File: src/rtl/led_scheduler_if.sv
// led_scheduler_if: requester/LED bus between on-chip requesters and the LED scheduler
interface led_scheduler_if #(
    parameter int NREQ = 4
);
    logic [NREQ-1:0]   REQ;
    logic [2*NREQ-1:0] MODE;
    logic [NREQ-1:0]   GRANT;
    logic              LED;
    logic              USBPU;

    modport master (output REQ, MODE, input GRANT, LED, USBPU);
    modport slave (input REQ, MODE, output GRANT, LED, USBPU);
endinterface

File: src/rtl/led_scheduler.sv
// led_scheduler: round-robin sharing of the single user LED with a minimum time
// slice per owner, a dark gap between owners and per-requester blink modes.
// Build macro PIN1_OVERRIDE_EN adds a PIN_1 button input (active-low, synchronised)
// that forces the LED on while pressed without touching arbitration.
module led_scheduler #(
    parameter int NREQ        = 4,
    parameter int TICK_DIV    = 16000,
    parameter int SLICE_TICKS = 1000,
    parameter int GAP_TICKS   = 200,
    parameter int SLOW_HALF   = 500,
    parameter int FAST_HALF   = 100
) (
    input  logic CLK,
    input  logic RST_N,
`ifdef PIN1_OVERRIDE_EN
    input  logic PIN_1,
`endif
    led_scheduler_if.slave bus
);
    localparam int IW = $clog2(NREQ);
    localparam int PW = (TICK_DIV > 1) ? $clog2(TICK_DIV) : 1;
    localparam int SW = (SLICE_TICKS > 0) ? $clog2(SLICE_TICKS + 1) : 1;
    localparam int GW = (GAP_TICKS > 0) ? $clog2(GAP_TICKS + 1) : 1;
    localparam int LW = (SLOW_HALF > 1) ? $clog2(SLOW_HALF) : 1;
    localparam int FW = (FAST_HALF > 1) ? $clog2(FAST_HALF) : 1;

    localparam logic [1:0] S_IDLE = 2'd0;
    localparam logic [1:0] S_OWN  = 2'd1;
    localparam logic [1:0] S_GAP  = 2'd2;

    logic [1:0]      state_q, state_d;
    logic [IW-1:0]   own_q, own_d;
    logic [IW-1:0]   ptr_q, ptr_d;
    logic [PW-1:0]   pre_q, pre_d;
    logic [SW-1:0]   slice_q, slice_d;
    logic [GW-1:0]   gap_q, gap_d;
    logic [LW-1:0]   slow_cnt_q, slow_cnt_d;
    logic [FW-1:0]   fast_cnt_q, fast_cnt_d;
    logic            slow_on_q, slow_on_d;
    logic            fast_on_q, fast_on_d;
    logic [NREQ-1:0] grant_q, grant_d;
    logic            led_q, led_d;
`ifdef PIN1_OVERRIDE_EN
    logic            pin_meta_q, pin_meta_d;
    logic            pin_sync_q, pin_sync_d;
`endif

    logic            tick;
    logic            pick_vld;
    logic [IW-1:0]   pick_idx;
    logic [IW-1:0]   cand;
    logic            enter;
    logic            own_req;
    logic            contender;
    logic            leave;
    logic [1:0]      mode_sel;
    logic            blink_on;

    // Free-running prescaler; tick pulses on the last count of each period.
    always_comb begin
        tick  = pre_q == PW'(TICK_DIV - 1);
        pre_d = tick ? '0 : pre_q + 1'b1;
    end

    // Round-robin search from ptr; the requester nearest to ptr wins.
    always_comb begin
        pick_vld = 1'b0;
        pick_idx = '0;
        cand     = '0;
        for (int k = NREQ - 1; k >= 0; k--) begin
            cand = IW'((int'(ptr_q) + k) % NREQ);
            if (bus.REQ[cand]) begin
                pick_vld = 1'b1;
                pick_idx = cand;
            end
        end
    end

    // Ownership FSM with slice, gap and blink-phase counters.
    always_comb begin
        state_d    = state_q;
        own_d      = own_q;
        ptr_d      = ptr_q;
        slice_d    = slice_q;
        gap_d      = gap_q;
        slow_cnt_d = slow_cnt_q;
        slow_on_d  = slow_on_q;
        fast_cnt_d = fast_cnt_q;
        fast_on_d  = fast_on_q;
        enter      = 1'b0;
        own_req    = bus.REQ[own_q];
        contender  = |(bus.REQ & ~(NREQ'(1) << own_q));
        leave      = !own_req || (slice_q == SW'(SLICE_TICKS) && contender);
        if (state_q == S_IDLE) begin
            enter = pick_vld;
        end else if (state_q == S_OWN) begin
            if (tick) begin
                slice_d    = (slice_q == SW'(SLICE_TICKS)) ? slice_q : slice_q + 1'b1;
                slow_cnt_d = (slow_cnt_q == LW'(SLOW_HALF - 1)) ? '0 : slow_cnt_q + 1'b1;
                slow_on_d  = slow_on_q ^ (slow_cnt_q == LW'(SLOW_HALF - 1));
                fast_cnt_d = (fast_cnt_q == FW'(FAST_HALF - 1)) ? '0 : fast_cnt_q + 1'b1;
                fast_on_d  = fast_on_q ^ (fast_cnt_q == FW'(FAST_HALF - 1));
            end
            if (leave) begin
                state_d = S_GAP;
                gap_d   = '0;
                ptr_d   = (own_q == IW'(NREQ - 1)) ? '0 : own_q + 1'b1;
            end
        end else begin
            gap_d = (tick && gap_q != GW'(GAP_TICKS)) ? gap_q + 1'b1 : gap_q;
            if (gap_q == GW'(GAP_TICKS)) begin
                state_d = S_IDLE;
                enter   = pick_vld;
            end
        end
        if (enter) begin
            state_d    = S_OWN;
            own_d      = pick_idx;
            slice_d    = '0;
            slow_cnt_d = '0;
            slow_on_d  = 1'b1;
            fast_cnt_d = '0;
            fast_on_d  = 1'b1;
        end
    end

    // GRANT and LED are registered from the next owner and its live mode.
    always_comb begin
        grant_d  = (state_d == S_OWN) ? NREQ'(1) << own_d : '0;
        mode_sel = bus.MODE[{own_d, 1'b0} +: 2];
        blink_on = (mode_sel == 2'b00) ? 1'b1 :
                   (mode_sel == 2'b01) ? slow_on_d :
                   (mode_sel == 2'b10) ? fast_on_d : 1'b0;
        led_d    = (state_d == S_OWN) && blink_on;
`ifdef PIN1_OVERRIDE_EN
        pin_meta_d = PIN_1;
        pin_sync_d = pin_meta_q;
        led_d      = led_d || !pin_sync_q;
`endif
    end

    // State registers; RST_N low clears everything immediately.
    always_ff @(posedge CLK or negedge RST_N) begin
        if (!RST_N) begin
            state_q    <= S_IDLE;
            own_q      <= '0;
            ptr_q      <= '0;
            pre_q      <= '0;
            slice_q    <= '0;
            gap_q      <= '0;
            slow_cnt_q <= '0;
            slow_on_q  <= 1'b0;
            fast_cnt_q <= '0;
            fast_on_q  <= 1'b0;
            grant_q    <= '0;
            led_q      <= 1'b0;
`ifdef PIN1_OVERRIDE_EN
            pin_meta_q <= 1'b1;
            pin_sync_q <= 1'b1;
`endif
        end else begin
            state_q    <= state_d;
            own_q      <= own_d;
            ptr_q      <= ptr_d;
            pre_q      <= pre_d;
            slice_q    <= slice_d;
            gap_q      <= gap_d;
            slow_cnt_q <= slow_cnt_d;
            slow_on_q  <= slow_on_d;
            fast_cnt_q <= fast_cnt_d;
            fast_on_q  <= fast_on_d;
            grant_q    <= grant_d;
            led_q      <= led_d;
`ifdef PIN1_OVERRIDE_EN
            pin_meta_q <= pin_meta_d;
            pin_sync_q <= pin_sync_d;
`endif
        end
    end

    assign bus.GRANT = grant_q;
    assign bus.LED   = led_q;
    assign bus.USBPU = 1'b0;
endmodule

File: src/flat_wrapper.sv
// flat-port wrapper written by rule: the top's interface ports become plain ports
module led_scheduler_flat 
#(
    parameter int NREQ        = 4,
    parameter int TICK_DIV    = 16000,
    parameter int SLICE_TICKS = 1000,
    parameter int GAP_TICKS   = 200,
    parameter int SLOW_HALF   = 500,
    parameter int FAST_HALF   = 100
)
  (CLK, RST_N, bus_REQ, bus_MODE, bus_GRANT, bus_LED, bus_USBPU);
  led_scheduler_if #(.NREQ(NREQ)) bus_i ();
  input  logic CLK;
  input  logic RST_N;
  input wire logic [$bits(bus_i.REQ)-1:0] bus_REQ;
  input wire logic [$bits(bus_i.MODE)-1:0] bus_MODE;
  output wire logic [$bits(bus_i.GRANT)-1:0] bus_GRANT;
  output wire logic [$bits(bus_i.LED)-1:0] bus_LED;
  output wire logic [$bits(bus_i.USBPU)-1:0] bus_USBPU;
  assign bus_i.REQ = bus_REQ;
  assign bus_i.MODE = bus_MODE;
  assign bus_GRANT = bus_i.GRANT;
  assign bus_LED = bus_i.LED;
  assign bus_USBPU = bus_i.USBPU;
  led_scheduler #(.NREQ(NREQ), .TICK_DIV(TICK_DIV), .SLICE_TICKS(SLICE_TICKS), .GAP_TICKS(GAP_TICKS), .SLOW_HALF(SLOW_HALF), .FAST_HALF(FAST_HALF)) u_core (.CLK(CLK), .RST_N(RST_N), .bus(bus_i));
endmodule
File: config.mk
export PLATFORM = ihp-sg13g2
export DESIGN_NAME = led_scheduler_flat
export DESIGN_NICKNAME = d
export VERILOG_FILES = /design/src/rtl/led_scheduler_if.sv /design/src/rtl/led_scheduler.sv /design/src/flat_wrapper.sv
export SDC_FILE = /design/constraint.sdc
export NUM_CORES = 1
export LEC_CHECK = 0
export ABC_CLOCK_PERIOD_IN_PS = 2300
export BUFFER_PORTS_ARGS = -buffer_cell sg13g2_buf_1
export CAP_MARGIN = 20
export CORE_ASPECT_RATIO = 0.9
export CORE_UTILIZATION = 60
export CTS_CLUSTER_DIAMETER = 60
export DETAILED_ROUTE_END_ITERATION = 12
export GPL_TIMING_DRIVEN = 0
export PLACE_DENSITY = 0.82
export SLEW_MARGIN = 25
export SYNTH_ARGS = -nofsm -noshare
export SYNTH_HDL_FRONTEND = slang
export SYNTH_SLANG_ARGS = --single-unit
File: constraint.sdc
create_clock -name CLK -period 2.3 [get_ports CLK]
set_clock_uncertainty 0.1 [all_clocks]
set_input_delay 0.23 -clock CLK [delete_from_list [all_inputs] [get_ports CLK]]
set_output_delay 0.23 -clock CLK [all_outputs]
set_load 0.005 [all_outputs]
==> results of run 1 <==
## repair_timing
action | 4_1_cts | 5_1_grt
gates resized for setup | 0 | 1
setup buffers | 0 | 2
endpoints found under the setup margin | 0 | 5
hold endpoints to repair | 0 | 0
## per-layer routing
metal,global-route usage,share of wire,vias up
Metal3,0.107,0.41,48
Metal2,0.197,0.56,1101
Metal4,0.00110,0.024,0
Metal5,0,0,-
Metal1,-,-,1286
## cell families (layout without fill, tap and decap cells)
logic type | count (synthesis) | count (layout) | synth area share
AOI/OAI and AO/OA | 46 | 46 | 0.0776
xor gates and xnor gates | 29 | 29 | 0.0741
buffers and inverters | 25 | 83 | 0.0300
DFF | 61 | 61 | 0.526
muxes | 10 | 10 | 0.0428
other | 1 | 1 | 0.00128
and+or+nand+nor | 155 | 155 | 0.248
## power groups by stage
stage          combinational, mW  clock (mW)  sequential [mW]
2_1_floorplan             0.0335           0             1.43
3_3_place_gp              0.0579           0             1.44
3_5_place_dp              0.0639           0             1.43
4_1_cts                   0.0643       0.835             1.42
5_1_grt                   0.0704       0.884             1.42
6_report                  0.0639       0.819             1.42
## state kept, by name, indices dropped and copies added (netlist names)
name	flops
u_core.ptr_q	2
u_core.bus.GRANT	4
u_core.fast_cnt_q	7
u_core.pre_q	14
u_core.slice_q	10
u_core.own_q	2
u_core.slow_on_q	1
u_core.state_q	2
u_core.gap_q	8
u_core.bus.LED	1
u_core.fast_on_q	1
u_core.slow_cnt_q	9
## Yosys cell counts (all sizes together) (8+ instances only)
library cell / instances
o21ai: 21
dfrbpq: 61
and2: 9
nor3: 9
nand3: 17
a21oi: 18
nand2b: 8
xnor2: 17
xor2: 12
nand2: 33
nand4: 10
nor2b: 9
buf: 9
inv: 16
nor2: 36
## stage by stage
stage	cell area [µm²]	utilization	power (mW)	setup slack (ns)	hold slack (ns)
after floorplan	5680	-	1.47	0.617	0.159
after global placement	5810	0.626	1.50	0.273	0.169
after detailed placement	5940	0.640	1.50	0.131	0.176
after CTS	6350	0.684	2.32	0.112	0.0720
after global routing	6370	0.687	2.38	0.0382	0.0689
final	6370	0.687	2.31	0.183	0.0900
## cell type report
cell class              count  area (µm²)  share of cell area
clock buffers              17         392              0.0615
tie cells                   1        7.26             0.00114
repair buffers             38         285              0.0447
plain buffers               9        83.5              0.0131
inverters                  16        87.1              0.0137
multi-input cells         240        2510               0.394
flip-flops and latches     61        2990               0.469
clock inverters             3        16.3             0.00256
## worst min-delay path, delay by kind of cell
family	cells	cell delay, ns
mux	1	0.15
buf+inv	1	0.05
compound gates	1	0.06
## final timing paths
path | cells past startpoint | endpoint | slack (ns)
max | 12 | u_core.fast_cnt_q[4]$_DFFE_PN0P_ | 0.18
min | 3 | u_core.bus.LED$_DFF_PN0_ | 0.09
max reg2reg | 12 | u_core.fast_cnt_q[4]$_DFFE_PN0P_ | 0.18
min reg2reg | 1 | u_core.pre_q[3]$_DFF_PN0_ | 0.18
max in group asynchronous | 4 | u_core.pre_q[8]$_DFF_PN0_ | 1.36
min in group asynchronous | 2 | u_core.slice_q[3]$_DFFE_PN0P_ | 0.12
==> flow_metrics.tcl, run 1 <==
set metrics [dict create \
    cp-end-kind "register" \
    drt_wl_total_um 8610 \
    synth_cells 327 \
    drt-pass1-iter-count 4 \
    num_rows 24 \
    crit_fanout 8 \
    antennaDiodeCount 0 \
    tap_cells 0 \
    outcome "finished with violations" \
    wl_metal2_um 4830 \
    dr_wl_metal4_um 207 \
    drv_fanout 1 \
    cp.arrival_ns 2.22 \
    yosys-top-cells-area "dfrbpq_1, nor2_1, xnor2_1" \
    syn_area_mm2 0.00568 \
    coreArea_mm2 0.00928 \
    drtAntennaViolNets 0 \
    fin_crit_sh 0.920 \
    gp_congestion 0.457 \
    synthToLayoutAreaGrowth_pct 12.2 \
    synthDistinctLibCells 36 \
    holdCritStartpoint "bus_MODE[3]" \
    antenna_found_initial 0 \
    seq_area_frac_synth 0.526 \
    synth_warnings 1 \
    rsz0062_at_grt "no" \
    htreeDepth 4 \
    grt_start_max_net_pins 17 \
    drv_cap 0 \
    clock_power_share 0.355 \
    critical_path_required_ns 2.41 \
    cts_root_buf "buf_4" \
    num_vias 2435 \
    final_cell_mix "dfrbpq_1, buf_1, nor2_1" \
    cp-start-kind "register" \
    final_cells 385 \
    p_per_area_mw_per_mm2 362 \
    p_leak_nw 222 \
    num-fill-cells 422 \
    numPortBuffers 18 \
    worst_pin_slew_ns 0.465 \
    max-clock-path-buffers 2 \
    hold_buffers 0 \
    max_freq_mhz 472 \
    cp_cell_sequence "and4_2, and4_1, buf_8, buf_1, and3_1, buf_2, buf_1, buf_1, buf_2, nand4_1, xor2_1, nor2_1" \
    grt_overflow 0 \
    combPwrFrac 0.028 \
    slowest_delay_ns 0.22 \
    cts_buffers 17 \
    final-setup-viol-count 0 \
    final_net_count 398 \
    wl_per_cell_um 22.4 \
    period_needed_ns 2.12 \
    fin_tns_setup_ns 0 \
    violations "max-fanout violations" \
    grt_first_pass_wirelength_um 14300 \
    slew_viol_final 0 \
    switchingPower_mw 0.336 \
    synth_area_leader_cell "dfrbpq_1" \
    final_common_cell "dfrbpq_1" \
    clk_latency_ns 0.33 \
    ys.flop_type "dfrbpq_1" \
    initial_core_util 0.612 \
    path_buf_inv 6 \
    hold_path.class "primary input to register" \
    p_int_mw 1.97 \
    critPathLaunch "u_core.pre_q[0]$_DFF_PN0_" \
    hold_violations 0 \
    drc 0 \
    wl_metal3_um 3570 \
    final_layout_size_suffix_gt1_frac 0.0701 \
    synth-seq-cells 61 \
    dp_hpwl_um 6360 \
    die_w_um 138 \
    drt_iter0_drc 132 \
    grt_usage 0.0730 \
    worstSetupPathType "register to register" \
    seqPwrFrac 0.617 \
    crit_top_cell "buf_1" \
    io_pins 20 \
    crit_slowest_cell "dfrbpq_1" \
    crit_family "buffers and inverters" \
    switching_share 0.146 \
    dieArea_mm2 0.0175 \
    irDropWorstVdd_mv 4.27 \
    yosysTopAreaCellShare 0.526 \
    placed_cells 363 \
    timing.rr.start "u_core.pre_q[0]$_DFF_PN0_" \
    via_per_inst 6.32 \
    clock-sinks 61 \
    die_y_um 127 \
    cts_tree "built" \
    syn_nets 341 \
    syn_avg_cell_area_um2 17.4 \
    first_global_vias 2453 \
    clk_pin_slew_worst_paths_ns 0.03 \
    slew_headroom 0.814 \
]
(Power assumes the default switching activity.)
==> run 2, diff against run 1 <==
--- a/config.mk
+++ b/config.mk
@@ -5,7 +5,7 @@
 export SDC_FILE = /design/constraint.sdc
 export NUM_CORES = 1
 export LEC_CHECK = 0
-export ABC_CLOCK_PERIOD_IN_PS = 2300
+export ABC_CLOCK_PERIOD_IN_PS = 2000
 export BUFFER_PORTS_ARGS = -buffer_cell sg13g2_buf_1
 export CAP_MARGIN = 20
 export CORE_ASPECT_RATIO = 0.9
==> constraint.sdc (replaced) <==
create_clock -name CLK -period 2 [get_ports CLK]
set_clock_uncertainty 0.1 [all_clocks]
set_input_delay 0.2 -clock CLK [delete_from_list [all_inputs] [get_ports CLK]]
set_output_delay 0.2 -clock CLK [all_outputs]
set_load 0.01 [all_outputs]
==> run 2 against run 1 <==
The flow still finishes with violations (max-fanout violations). Worst setup slack worse by 0.068 ns. Register-to-register slack worse by 0.07 ns. First-iteration DRC count is 27% higher. Sequential power increased by 15%. Critical endpoint unchanged. Hold slack worse by 0.031 ns. Sequential cell count unchanged. Largest cell class unchanged. Global-route usage about the same. Non-clock buffer count up 1. Count of clock-buffer cells in the layout stayed put. Maximum frequency increased by 12%. Via count up 0.37%.
==> flow_metrics.tcl, run 2 (synthesized netlist as in run 1, its figures left out) <==
set metrics [dict create \
    final_layout_size_suffix_gt1_frac 0.0881 \
    antenna_found_initial 0 \
    grt_usage 0.0732 \
    grt_first_pass_wirelength_um 14400 \
    crit_fanout 8 \
    wl_per_cell_um 22.4 \
    path_buf_inv 6 \
    wl_metal2_um 4750 \
    final-setup-viol-count 0 \
    numPortBuffers 18 \
    tap_cells 0 \
    drt_iter0_drc 167 \
    coreArea_mm2 0.00928 \
    drc 0 \
    final_util 0.691 \
    gp_congestion 0.457 \
    largest_register_ffs 14 \
    hold_depth 3 \
    antennaDiodeCount 0 \
    top_regs "u_core.pre_q: 14 flops, u_core.slice_q: 10 flops, u_core.slow_cnt_q: 9 flops" \
    p_total_mw 2.65 \
    final_cell_mix "dfrbpq_1, buf_1, nor2_1" \
    drv_fanout 1 \
    max_freq_mhz 531 \
    clk_latency_ns 0.33 \
    drv_cap 0 \
    crit_top_cell "buf_2" \
    drt_wl_total_um 8650 \
    cp_cell_sequence "and4_2, and4_1, buf_8, buf_2, and3_1, buf_2, buf_4, buf_2, buf_4, nand4_1, xor2_1, nor2_1" \
    hold_violations 0 \
    drt-pass1-iter-count 4 \
    hold_ws_ns 0.0595 \
    rr_worst_depth 12 \
    grt_start_max_net_pins 17 \
    rsz0062_at_grt "no" \
    via_per_inst 6.33 \
    period_needed_ns 1.88 \
    worst_pin_slew_ns 0.458 \
    cp-start-kind "register" \
    slew_viol_final 0 \
    setup_slack_ns 0.116 \
    pre_cts_slack_ns -0.169 \
    htreeDepth 4 \
    crit_slowest_cell "dfrbpq_1" \
    final_cells 386 \
    max-clock-path-buffers 2 \
    dr_wl_metal4_um 236 \
    dp_hpwl_um 6360 \
    io_pins 20 \
    placed_cells 363 \
    dieArea_mm2 0.0175 \
    worstSetupPathType "register to register" \
    cts_buffers 17 \
    final_net_count 399 \
    cts_root_buf "buf_4" \
    initial_core_util 0.612 \
    slowest_delay_ns 0.21 \
    clock-sinks 61 \
    largest-register "u_core.pre_q" \
    cp-end-kind "register" \
    irDropWorstVdd_mv 4.91 \
    num_rows 24 \
    cts_tree "built" \
    crit_family "simple AND/OR/NAND/NOR gates" \
    grt_overflow 0 \
    slew_headroom 0.817 \
    clk_pin_slew_worst_paths_ns 0.03 \
    drtAntennaViolNets 0 \
    wl_metal3_um 3660 \
    rrSetupSlack_ns 0.12 \
    cp.arrival_ns 1.99 \
    p_leak_nw 220 \
    die_w_um 138 \
    num_vias 2444 \
    synthToLayoutAreaGrowth_pct 12.9 \
    first_global_vias 2455 \
    final_common_cell "dfrbpq_1" \
    outcome "finished with violations" \
    critical_path_required_ns 2.11 \
    fin_crit_sh 0.942 \
    cp.depth 12 \
    violations "max-fanout violations" \
    p_per_area_mw_per_mm2 414 \
    hold_path.class "primary input to register" \
    die_y_um 127 \
]
## run 2: timing repair
| item | in CTS | in global routing |
|---|---|---|
| hold buffers | 0 | 0 |
| setup buffers | 1 | 2 |
| resized for setup | 3 | 6 |
| cloned | 0 | 0 |
| pin swaps | 1 | 2 |
| endpoints found under the setup margin | 18 | 19 |
## run 2: power by group
part | internal [mW] | switching [mW]
registers | 1.63 | 0.00886
logic | 0.0314 | 0.0424
clock network | 0.606 | 0.336
total | 2.26 | 0.387
## run 2: worst min-delay path: cells and delay by family
kind	cells	cell delay, ns
multiplexers	1	0.15
AO/OA/AOI/OAI	1	0.06
buffers and inverters	1	0.05
## run 2: area by class of cell
| cell class | count | area [µm²] |
|---|---|---|
| clock buffers | 17 | 392 |
| repair buffers | 39 | 316 |
| flip-flops and latches | 61 | 2990 |
| plain buffers | 9 | 85.3 |
| multi-input cells | 240 | 2520 |
| clock inverters | 3 | 16.3 |
| fillers | 422 | 2860 |
| inverters | 16 | 87.1 |
| tie cells | 1 | 7.26 |
## run 2: metal layers
| metal | part of all wire | GRT usage |
|---|---|---|
| Metal3 | 0.42 | 0.108 |
| Metal5 | 0 | 0 |
| Metal4 | 0.027 | 0.00110 |
| Metal2 | 0.55 | 0.197 |
## run 2: worst paths after layout
kind                                            from                               end
setup / recovery           u_core.pre_q[1]$_DFF_PN0_  u_core.fast_cnt_q[4]$_DFFE_PN0P_
hold / removal                           bus_MODE[3]          u_core.bus.LED$_DFF_PN0_
setup reg to reg           u_core.pre_q[1]$_DFF_PN0_  u_core.fast_cnt_q[4]$_DFFE_PN0P_
hold reg to reg            u_core.pre_q[0]$_DFF_PN0_         u_core.pre_q[0]$_DFF_PN0_
max in group asynchronous                      RST_N         u_core.pre_q[8]$_DFF_PN0_
min in group asynchronous                      RST_N     u_core.slice_q[3]$_DFFE_PN0P_
## run 2: through the flow
stage | TNS, ns | area, µm²
after detailed placement | -1.59 | 5940
after floorplan | 0 | 5680
final | 0 | 6410
after global routing | 0 | 6410
after global placement | 0 | 5810
after CTS | 0 | 6370
==> run 3, diff against run 2 <==
--- a/config.mk
+++ b/config.mk
@@ -5,15 +5,16 @@
 export SDC_FILE = /design/constraint.sdc
 export NUM_CORES = 1
 export LEC_CHECK = 0
-export ABC_CLOCK_PERIOD_IN_PS = 2000
+export ABC_CLOCK_PERIOD_IN_PS = 1660
 export BUFFER_PORTS_ARGS = -buffer_cell sg13g2_buf_1
 export CAP_MARGIN = 20
 export CORE_ASPECT_RATIO = 0.9
-export CORE_UTILIZATION = 60
+export CORE_UTILIZATION = 54
 export CTS_CLUSTER_DIAMETER = 60
 export DETAILED_ROUTE_END_ITERATION = 12
+export GPL_ROUTABILITY_DRIVEN = 1
 export GPL_TIMING_DRIVEN = 0
-export PLACE_DENSITY = 0.82
+export PLACE_DENSITY = 0.78
 export SLEW_MARGIN = 25
 export SYNTH_ARGS = -nofsm -noshare
 export SYNTH_HDL_FRONTEND = slang
==> constraint.sdc (replaced) <==
create_clock -name CLK -period 1.66 [get_ports CLK]
set_clock_uncertainty 0.1 [all_clocks]
set_input_delay 0.166 -clock CLK [delete_from_list [all_inputs] [get_ports CLK]]
set_output_delay 0.166 -clock CLK [all_outputs]
set_load 0.01 [all_outputs]
==> run 3 against run 2 <==
The flow still finishes with violations (max-fanout violations). Via count rose by 3.2%. Critical endpoint is now u_core.gap_q[5]$_DFFE_PN0P_. Sequential share of layout area down 1.1 points. Sequential cell count is the same. Global-route usage shrank 0.47 points. Worst setup slack lost 0.083 ns. Clock power increased by 20%. Utilization fell by 4.3 points. Highest routed layer is now Metal5. Combinational power is 22% higher.
==> flow_metrics.tcl, run 3 (synthesized netlist as in run 1, its figures left out) <==
set metrics [dict create \
    die_w_um 143 \
    hold_violations 0 \
    dp_hpwl_um 6360 \
    drt_iter0_drc 200 \
    setup_slack_ns 0.0327 \
    grt_usage 0.0686 \
    initial_core_util 0.559 \
    stdcell_area_mm2 0.00659 \
    final_net_count 415 \
    cp-start-kind "register" \
    htreeDepth 4 \
    final-setup-viol-count 0 \
    p_per_area_mw_per_mm2 484 \
    top_regs "u_core.pre_q: 14 flops, u_core.slice_q: 10 flops, u_core.slow_cnt_q: 9 flops" \
    cp-end-kind "register" \
    tap_cells 0 \
    io_pins 20 \
    drc 0 \
    grt_first_pass_wirelength_um 14700 \
    worstSetupPathType "register to register" \
    drt_wl_total_um 8840 \
    final_common_cell "dfrbpq_1" \
    cts_buffers 17 \
    p_total_mw 3.19 \
    wl_metal3_um 3760 \
    crit_fanout 8 \
    p_leak_nw 267 \
    clk_latency_ns 0.33 \
    dr_wl_metal4_um 341 \
    hold_buffers 0 \
    cts_tree "built" \
    period_needed_ns 1.63 \
    final_layout_size_suffix_gt1_frac 0.117 \
    grt_start_max_net_pins 17 \
    largest_register_ffs 14 \
    antennaDiodeCount 0 \
    hold_path.class "primary input to async pin" \
    via_per_inst 6.27 \
    timing.rr.start "u_core.pre_q[3]$_DFF_PN0_" \
    coreArea_mm2 0.0102 \
    antenna_found_initial 0 \
    drv_fanout 1 \
    synthToLayoutAreaGrowth_pct 16.0 \
    drtAntennaViolNets 0 \
    r2r_end "u_core.gap_q[5]$_DFFE_PN0P_" \
    max_freq_mhz 615 \
    largest-register "u_core.pre_q" \
    placed_area_mm2 0.00594 \
    num_rows 25 \
    rr_worst_depth 9 \
    worst_pin_slew_ns 0.405 \
    critPathLaunch "u_core.pre_q[3]$_DFF_PN0_" \
    die_y_um 132 \
    numPortBuffers 18 \
    drv_cap 0 \
    critical_path_required_ns 1.77 \
    rsz0062_at_grt "yes" \
    num_vias 2522 \
    max-clock-path-buffers 2 \
    cp.arrival_ns 1.74 \
    grt_overflow 0 \
    clock-sinks 61 \
    pre_cts_slack_ns -0.511 \
    wl_per_cell_um 22.0 \
    final_cell_mix "dfrbpq_1, buf_1, nor2_1" \
    wl_metal2_um 4730 \
    clk_pin_slew_worst_paths_ns 0.03 \
    cts_root_buf "buf_4" \
    slew_headroom 0.839 \
    drt-pass1-iter-count 4 \
    crit_end "u_core.gap_q[5]$_DFFE_PN0P_" \
    gp_congestion 0.554 \
    outcome "finished with violations" \
    rrSetupSlack_ns 0.03 \
    final_cells 402 \
    slew_viol_final 0 \
    fin_crit_sh 0.980 \
    violations "max-fanout violations" \
    placed_cells 363 \
    irDropWorstVdd_mv 3.86 \
    first_global_vias 2532 \
    dieArea_mm2 0.0189 \
]
==> run 3: changes by cell type in the layout (fill, tap and decap cells not counted), sizes merged <==
cell,delta
buf,+16
==> run 3: cell type report <==
| type | instances | area [µm²] |
|---|---|---|
| plain buffers | 7 | 52.6 |
| fillers | 484 | 3570 |
| inverters | 16 | 87.1 |
| flip-flops and latches | 61 | 3000 |
| multi-input cells | 240 | 2550 |
| clock inverters | 3 | 16.3 |
| tie cells | 1 | 7.26 |
| repair buffers | 57 | 492 |
| clock buffers | 17 | 392 |
==> run 3: worst min path at each step <==
stage,startpoint,slack (ns),to
final,RST_N,0.06,u_core.own_q[1]$_DFF_PN0_
after global routing,RST_N,0.05,u_core.own_q[1]$_DFF_PN0_
after CTS,RST_N,0.06,u_core.own_q[1]$_DFF_PN0_
after detailed placement,u_core.pre_q[6]$_DFF_PN0_,0.17,u_core.pre_q[6]$_DFF_PN0_
after global placement,u_core.pre_q[3]$_DFF_PN0_,0.17,u_core.pre_q[3]$_DFF_PN0_
after floorplan,RST_N,0.16,u_core.bus.GRANT[0]$_DFF_PN0_
==> run 3: worst max-delay path: stages (launching register included) <==
cell	delay, ns
dfrbpq_2	0.19
and4_2	0.20
and4_2	0.19
buf_8	0.09
nand4_1	0.08
buf_2	0.12
nor4_2	0.21
buf_2	0.14
o21ai_1	0.06
mux2_2	0.14
==> run 3: report_power, final <==
part           internal [mW]  switching (mW)
registers               1.96          0.0106
logic                 0.0390          0.0509
clock network          0.730           0.401
==> run 3: per-stage QoR <==
stage                util  TNS, ns  hold WS, ns
global route        0.649   -0.152       0.0498
floorplan               -        0        0.159
CTS                 0.639        0       0.0559
detailed placement  0.585   -10.31        0.174
global placement    0.572   -18.41        0.168
finish              0.649        0       0.0550
==> run 3: repair_timing <==
item,CTS,global route
pin swaps,10,4
resized for setup,22,7
setup buffers,12,9
endpoints found under the setup margin,38,23
==> run 3: metal layers <==
metal / GRT usage / part of all wire
Metal5: 0 / 0.0023
Metal4: 0.00239 / 0.039
Metal3: 0.109 / 0.42
Metal2: 0.169 / 0.53
